===== src/rtl/seq_reco.sv =====
// -----------------------------------------------------------------------------
// seq_reco -- sequential recorrelator for unipolar stochastic bitstreams.
//
// Re-times the bits of two streams so that the output pair is pushed toward
// maximal positive correlation (SCC -> +1). A 1 that arrives on one stream
// without a partner is held as a "credit" in a small signed saturating
// counter. It is released later, paired with a lone 1 on the other stream.
// Held credits are not flushed at end of stream; they are discarded by reset.
//
// Parameters:
//   DEPTH     maximum number of unmatched 1s held for one stream (>= 1)
//
// Ports:
//   clk       input   system clock, rising-edge active
//   rst_n     input   synchronous reset, active-low
//   x         input   stream X bit for the current cycle
//   y         input   stream Y bit for the current cycle
//   x_reco_r  output  registered recorrelated X bit (one edge latency)
//   y_reco_r  output  registered recorrelated Y bit (one edge latency)
// -----------------------------------------------------------------------------
module seq_reco #(
   parameter int DEPTH = 1
) (
   input  logic clk,
   input  logic rst_n,
   input  logic x,
   input  logic y,
   output logic x_reco_r,
   output logic y_reco_r
);

   // Counter spans -DEPTH..+DEPTH: magnitude bits plus a sign bit.
   localparam int CW = $clog2(DEPTH + 1) + 1;

   localparam logic signed [CW-1:0] C_MAX  = CW'(DEPTH);
   localparam logic signed [CW-1:0] C_MIN  = -C_MAX;
   localparam logic signed [CW-1:0] C_ONE  = CW'(1);

   // r_c > 0 : r_c X-ones held;  r_c < 0 : |r_c| Y-ones held.
   logic signed [CW-1:0] r_c;
   logic signed [CW-1:0] w_c_next;
   logic                 w_ox;
   logic                 w_oy;

   // NOTE: every signal assigned in this block gets a default first, so no
   // path leaves it unassigned and no latch is inferred.
   always_comb begin
      w_c_next = r_c;
      w_ox     = x;   // (1,1) and (0,0) pass straight through
      w_oy     = y;

      unique case ({x, y})
         2'b10: begin
            if (r_c[CW-1]) begin
               // A Y-one is held: pair it with this X-one.
               w_ox     = 1'b1;
               w_oy     = 1'b1;
               w_c_next = r_c + C_ONE;
            end else if (r_c != C_MAX) begin
               // Room left: hold the X-one for a later Y-one.
               w_ox     = 1'b0;
               w_oy     = 1'b0;
               w_c_next = r_c + C_ONE;
            end
            // Saturated: default pass-through of (1,0), counter unchanged.
         end
         2'b01: begin
            if (!r_c[CW-1] && (r_c != '0)) begin
               // An X-one is held: pair it with this Y-one.
               w_ox     = 1'b1;
               w_oy     = 1'b1;
               w_c_next = r_c - C_ONE;
            end else if (r_c != C_MIN) begin
               // Room left: hold the Y-one for a later X-one.
               w_ox     = 1'b0;
               w_oy     = 1'b0;
               w_c_next = r_c - C_ONE;
            end
            // Saturated: default pass-through of (0,1), counter unchanged.
         end
         default: begin
            // (0,0) and (1,1) keep the defaults.
         end
      endcase
   end

   // NOTE: state updates use non-blocking assignments so every flop samples
   // the pre-edge values, independent of statement order.
   always_ff @(posedge clk) begin
      if (!rst_n) begin
         r_c      <= '0;
         x_reco_r <= 1'b0;
         y_reco_r <= 1'b0;
      end else begin
         r_c      <= w_c_next;
         x_reco_r <= w_ox;
         y_reco_r <= w_oy;
      end
   end

endmodule


===== config.mk =====
export PLATFORM = ihp-sg13g2
export DESIGN_NAME = seq_reco
export DESIGN_NICKNAME = d
export VERILOG_FILES = /design/src/rtl/seq_reco.sv
export SDC_FILE = /design/constraint.sdc
export NUM_CORES = 1
export LEC_CHECK = 0
export BUFFER_PORTS_ARGS = -buffer_cell sg13g2_buf_2
export CAP_MARGIN = 20
export CORE_AREA = 25 25 88 91
export DETAILED_ROUTE_END_ITERATION = 16
export DIE_AREA = 0 0 113 116
export PLACE_DENSITY = 0.3
export SETUP_SLACK_MARGIN = 0.05
export SYNTH_ARGS = -nofsm -noshare
export SYNTH_HDL_FRONTEND = slang
export SYNTH_SLANG_ARGS = --single-unit

===== constraint.sdc =====
create_clock -name clk -period 0.8 [get_ports clk]
set_input_delay 0.04 -clock clk [delete_from_list [all_inputs] [get_ports clk]]
set_output_delay 0.04 -clock clk [all_outputs]
set_load 0.01 [all_outputs]

# After elaboration in Yosys (flattened, before gate mapping)
# Index checks and enable logic that the tools add are counted.
dict set report totals {
  register_bits 4
  input_bits 4
  wordCells 33
}
dict set report op_classes {
  addsub 2
  eq_ne 6
  muxes 15
  reduce_logical 6
}
# op n
set ops {}
lappend ops {{1-bit 2-to-1 mux} 8}
lappend ops {{2-bit 2-to-1 mux} 4}
lappend ops {{3-bit != test, second input constant} 2}
lappend ops {{1-bit case mux with 2 select lines} 2}
lappend ops {{2-bit case mux with 2 select lines} 1}
lappend ops {{2-bit nonzero test} 2}
lappend ops {{3-bit AND reduction} 1}
lappend ops {{2-bit adder, second input constant} 1}
lappend ops {{2-bit by 1-bit equality test with 1-bit output, second input constant} 1}
lappend ops {{2-bit equality test, second input constant} 1}
lappend ops {{2-bit by 1-bit != test with 1-bit output, second input constant} 1}
lappend ops {{2-bit != test, second input constant} 1}
lappend ops {{2-bit AND reduction} 1}
lappend ops {{2-bit subtractor, second input constant} 1}
lappend ops {{1-bit logical AND} 1}
lappend ops {{1-bit zero test} 1}

# Longest topological paths before layout
dict set report depth {
  word_depth 4
  ltp_mapped 3
  ltp_nobuf 3
}

# Least setup slack after synthesis
# Ideal clock, no wire load.
dict set report synth_path {
  kind {register to register}
  startpoint {register r_c[1]}
  endpoint {register r_c[1]}
  setup_time_ns 0.120
  arrival_ns 0.489
  path_slack_ns 0.191
  path_stages_with_launch 4
  synth_period_minus_slack_ns 0.609
  cell_sequence {dfrbpq_1 > inv_1 > o21ai_1 > and4_1}
}
dict set report synth_via {
  elab_chain_len 4
  elab_cells_between_ends 14
}
# element line
set synth_lines {}
lappend synth_lines {{from (decl)} 40} ;# logic signed [CW-1:0] r_c;
lappend synth_lines {{from (signal assigned)} 95} ;# r_c <= w_c_next;
lappend synth_lines {{2-bit subtractor (tied with other cells)} {72, 77}}
lappend synth_lines {{2-bit 2-to-1 mux (tied with other cells)} 73} ;# end else if (r_c != C_MIN) begin
lappend synth_lines {{2-bit 2-to-1 mux (tied with other cells)} 68} ;# if (!r_c[CW-1] && (r_c != '0)) begin
lappend synth_lines {{2-bit case mux with 2 select lines / 2-bit AND reduction (equally long branches)} --}
# Parallel ways exist; a longest one is shown, timed or not. The select of a mux whose other input is x is not followed.
# A chain may end at the register's enable or synchronous reset.

# Worst setup path after layout
# Ends and elaborated chain as after synthesis.

==> run metrics <==
run status=complete, no violations; CP endpoint kind=flop; crit path DAT=0.69 ns; RSZ-0062 raised after global routing=no; nets=41; Metal3 WL=350 µm; sequential share of power=64.0%; Worst Hold End=r_c[0]; Cell Area, Synth=396 µm²; Worst Path Max Fanout=6; Bufs and invs on worst path=1; Finished Layout Cells=35; final WL=699 µm; worst hold start=rst_n; final worst path period share=84.2%; Static Leakage=219 nW; Final WS setup=0.127 ns; Synth area leader=dfrbpq_1; GRT Residual Overflow=0; Final GP Congestion=0.474; sequential area share after synthesis=49.5%; Tot GR Track Use=0.908%; Die X=113 µm; Root Buffer Master=buf_2; DIE HEIGHT=116 µm; Slew @ Worst Pin=0.114 ns; first-pass GRT wire length=1200 µm; switching power=77.3 µW; clock sinks=4; Critical Path Source=r_c[1]; cell count after synthesis=24; pins over their fanout limit=0; Metal2 wire length=349 µm; TritonCTS buffer count=3; hold path depth=3; Yosys reg bits=4; register area=196 µm²; Sw Ratio=16.6%; htree depth=1; skew final=0.00183 ns; DRC violations left=0; initial DRC count=22; tap cell count=0; post-DR wirelength/cell=20.0 µm; Core Region=4010 µm²; Clock Latency Late Sink=0.13 ns; Layout fillers=309; final instance area=490 µm²; share of layout cells above drive strength 1=28.6%; Max Fclk=1480 MHz; R2R depth=3; reg-to-reg slack, setup=0.13 ns; P_int=389 µW; pin count of the biggest net entering global routing=8; CTS tree=done; Final Setup Violations=0; hold_buf cts=0; IO buf count=5; YS warnings=1; Placed Cells=32; clock period minus worst slack=0.673 ns; max incr delay on CP=0.23 ns; maxcap violations=0; Mean Syn Cell Area=16.5 µm²; final hold viol count=0; Site Rows=17; I/O pin count=6; CP max-delay cell=dfrbpq_1; PwrDens=951 nW/µm²; Largest delay share family, worst path=flip-flops; area of the multi-input gates=181 µm²; Metal4 WL=0 µm; reg2reg end=r_c[1]; post-synthesis cell type count=13; Area contributors post-synth=dfrbpq_1 (50%), o21ai_1 (11%), a21oi_1 (6.9%); clock share of power=25.3%; vias in the first global route=195; post-CTS setup repair buffer count=0; via count=164; Peak VDD IR=0.00110 V; Slew HR=95.5%; antenna viol nets, final=0; CP startpoint kind=flop; number of diodes=0; Req. time, crit path=0.81 ns; Via density=4.69; worst path cell trace=inv_1 > o21ai_1 > and4_1; PostCTS Resize Cnt=0; CTS clk-pin slew, worst paths=0.03 ns; clk buf depth=2; Max Slew Vio Count=0; Tightest Hold Check Type=primary input to flop; starting density of the core=9.86%; die area=13100 µm²; Combinational Power Share=10.7%; dpl ws=0.129 ns; initial antenna violation count=0; Setup CP Type=flop to flop; Worst R2R Start=r_c[1]; First-pass DRT Iterations=2; setup TNS=0 ns; top cell type's share of synthesized area=49.5%; placed cell areas=463 µm²; area grow syn2layout=23.9%
kinds of logic after synthesis:
logic type,synth area share (%)
compound gates,18.3
simple gates,18.8
flops,49.5
buf+inv,2.75
xor+xnor,3.67
mux,5.05
other cells,1.83
how the worst max path moves through the flow:
stage / end / slack [ns] / cells after the start
6_report: r_c[1] / 0.13 / 3
5_1_grt: r_c[1] / 0.07 / 3
4_1_cts: r_c[1] / 0.12 / 3
3_5_place_dp: r_c[1] / 0.13 / 3
3_3_place_gp: r_c[0] / 0.12 / 3
2_1_floorplan: r_c[1] / 0.19 / 3
cell usage after synthesis (all sizes together):
master and n:
o21ai 5, xor2 1, nor2b 3, dfrbpq 4, a21oi 3, nand3b 1, mux2 1, tiehi 1
nand2 1, and4 1, or2 1, inv 2
flip-flops by register name (all words and copies together) (netlist names):
name / cells
x_reco_r: 1
r_c: 2
y_reco_r: 1
cell type report:
type | count | share of cell area, %
sequential | 4 | 40.0
multi-input combinational | 17 | 37.0
timing repair buffer | 5 | 9.26
tie | 4 | 5.93
clock buffer | 3 | 5.56
inverter | 2 | 2.22
power groups by stage:
stage                     sequential (mW)  combinational, mW  clock [mW]
after global placement              0.301             0.0509           0
after CTS                           0.298             0.0502       0.122
final                               0.298             0.0499       0.118
after floorplan                     0.300             0.0290           0
after global routing                0.300             0.0585       0.129
after detailed placement            0.301             0.0501           0
routing by layer:
| metal | share of wire, % | track usage (%) |
|---|---|---|
| Metal2 | 50 | 1.97 |
| Metal3 | 50 | 1.68 |
| Metal4 | 0 | 0 |
| Metal5 | 0 | 0 |
per-stage QoR:
stage	power [mW]	util, %	hold WS [ns]
after detailed placement	0.351	11.5	0.220
after CTS	0.470	12.2	0.0794
after global routing	0.487	12.2	0.0916
after floorplan	0.329	-	0.127
after global placement	0.352	11.5	0.221
final	0.466	12.2	0.0813
worst register-to-register path, stage delays in order (launching register included):
cell and delay [ns]:
dfrbpq_1 0.23, inv_1 0.07, o21ai_1 0.11, and4_1 0.16
cells in the final DEF, fill, tap and decap left out:
cell type  netlist  final
nand3b_1         1      1
o21ai_1          5      5
inv_1            2      2
or2_1            1      1
xor2_1           1      1
tiehi            1      4
mux2_2           1      1
nand2_1          1      1
buf_2            0      8
and4_1           1      1
nor2b_1          2      2
nor2b_2          1      1
dfrbpq_1         4      4
a21oi_1          3      3
Note: power is estimated with default switching activity, not from simulation.
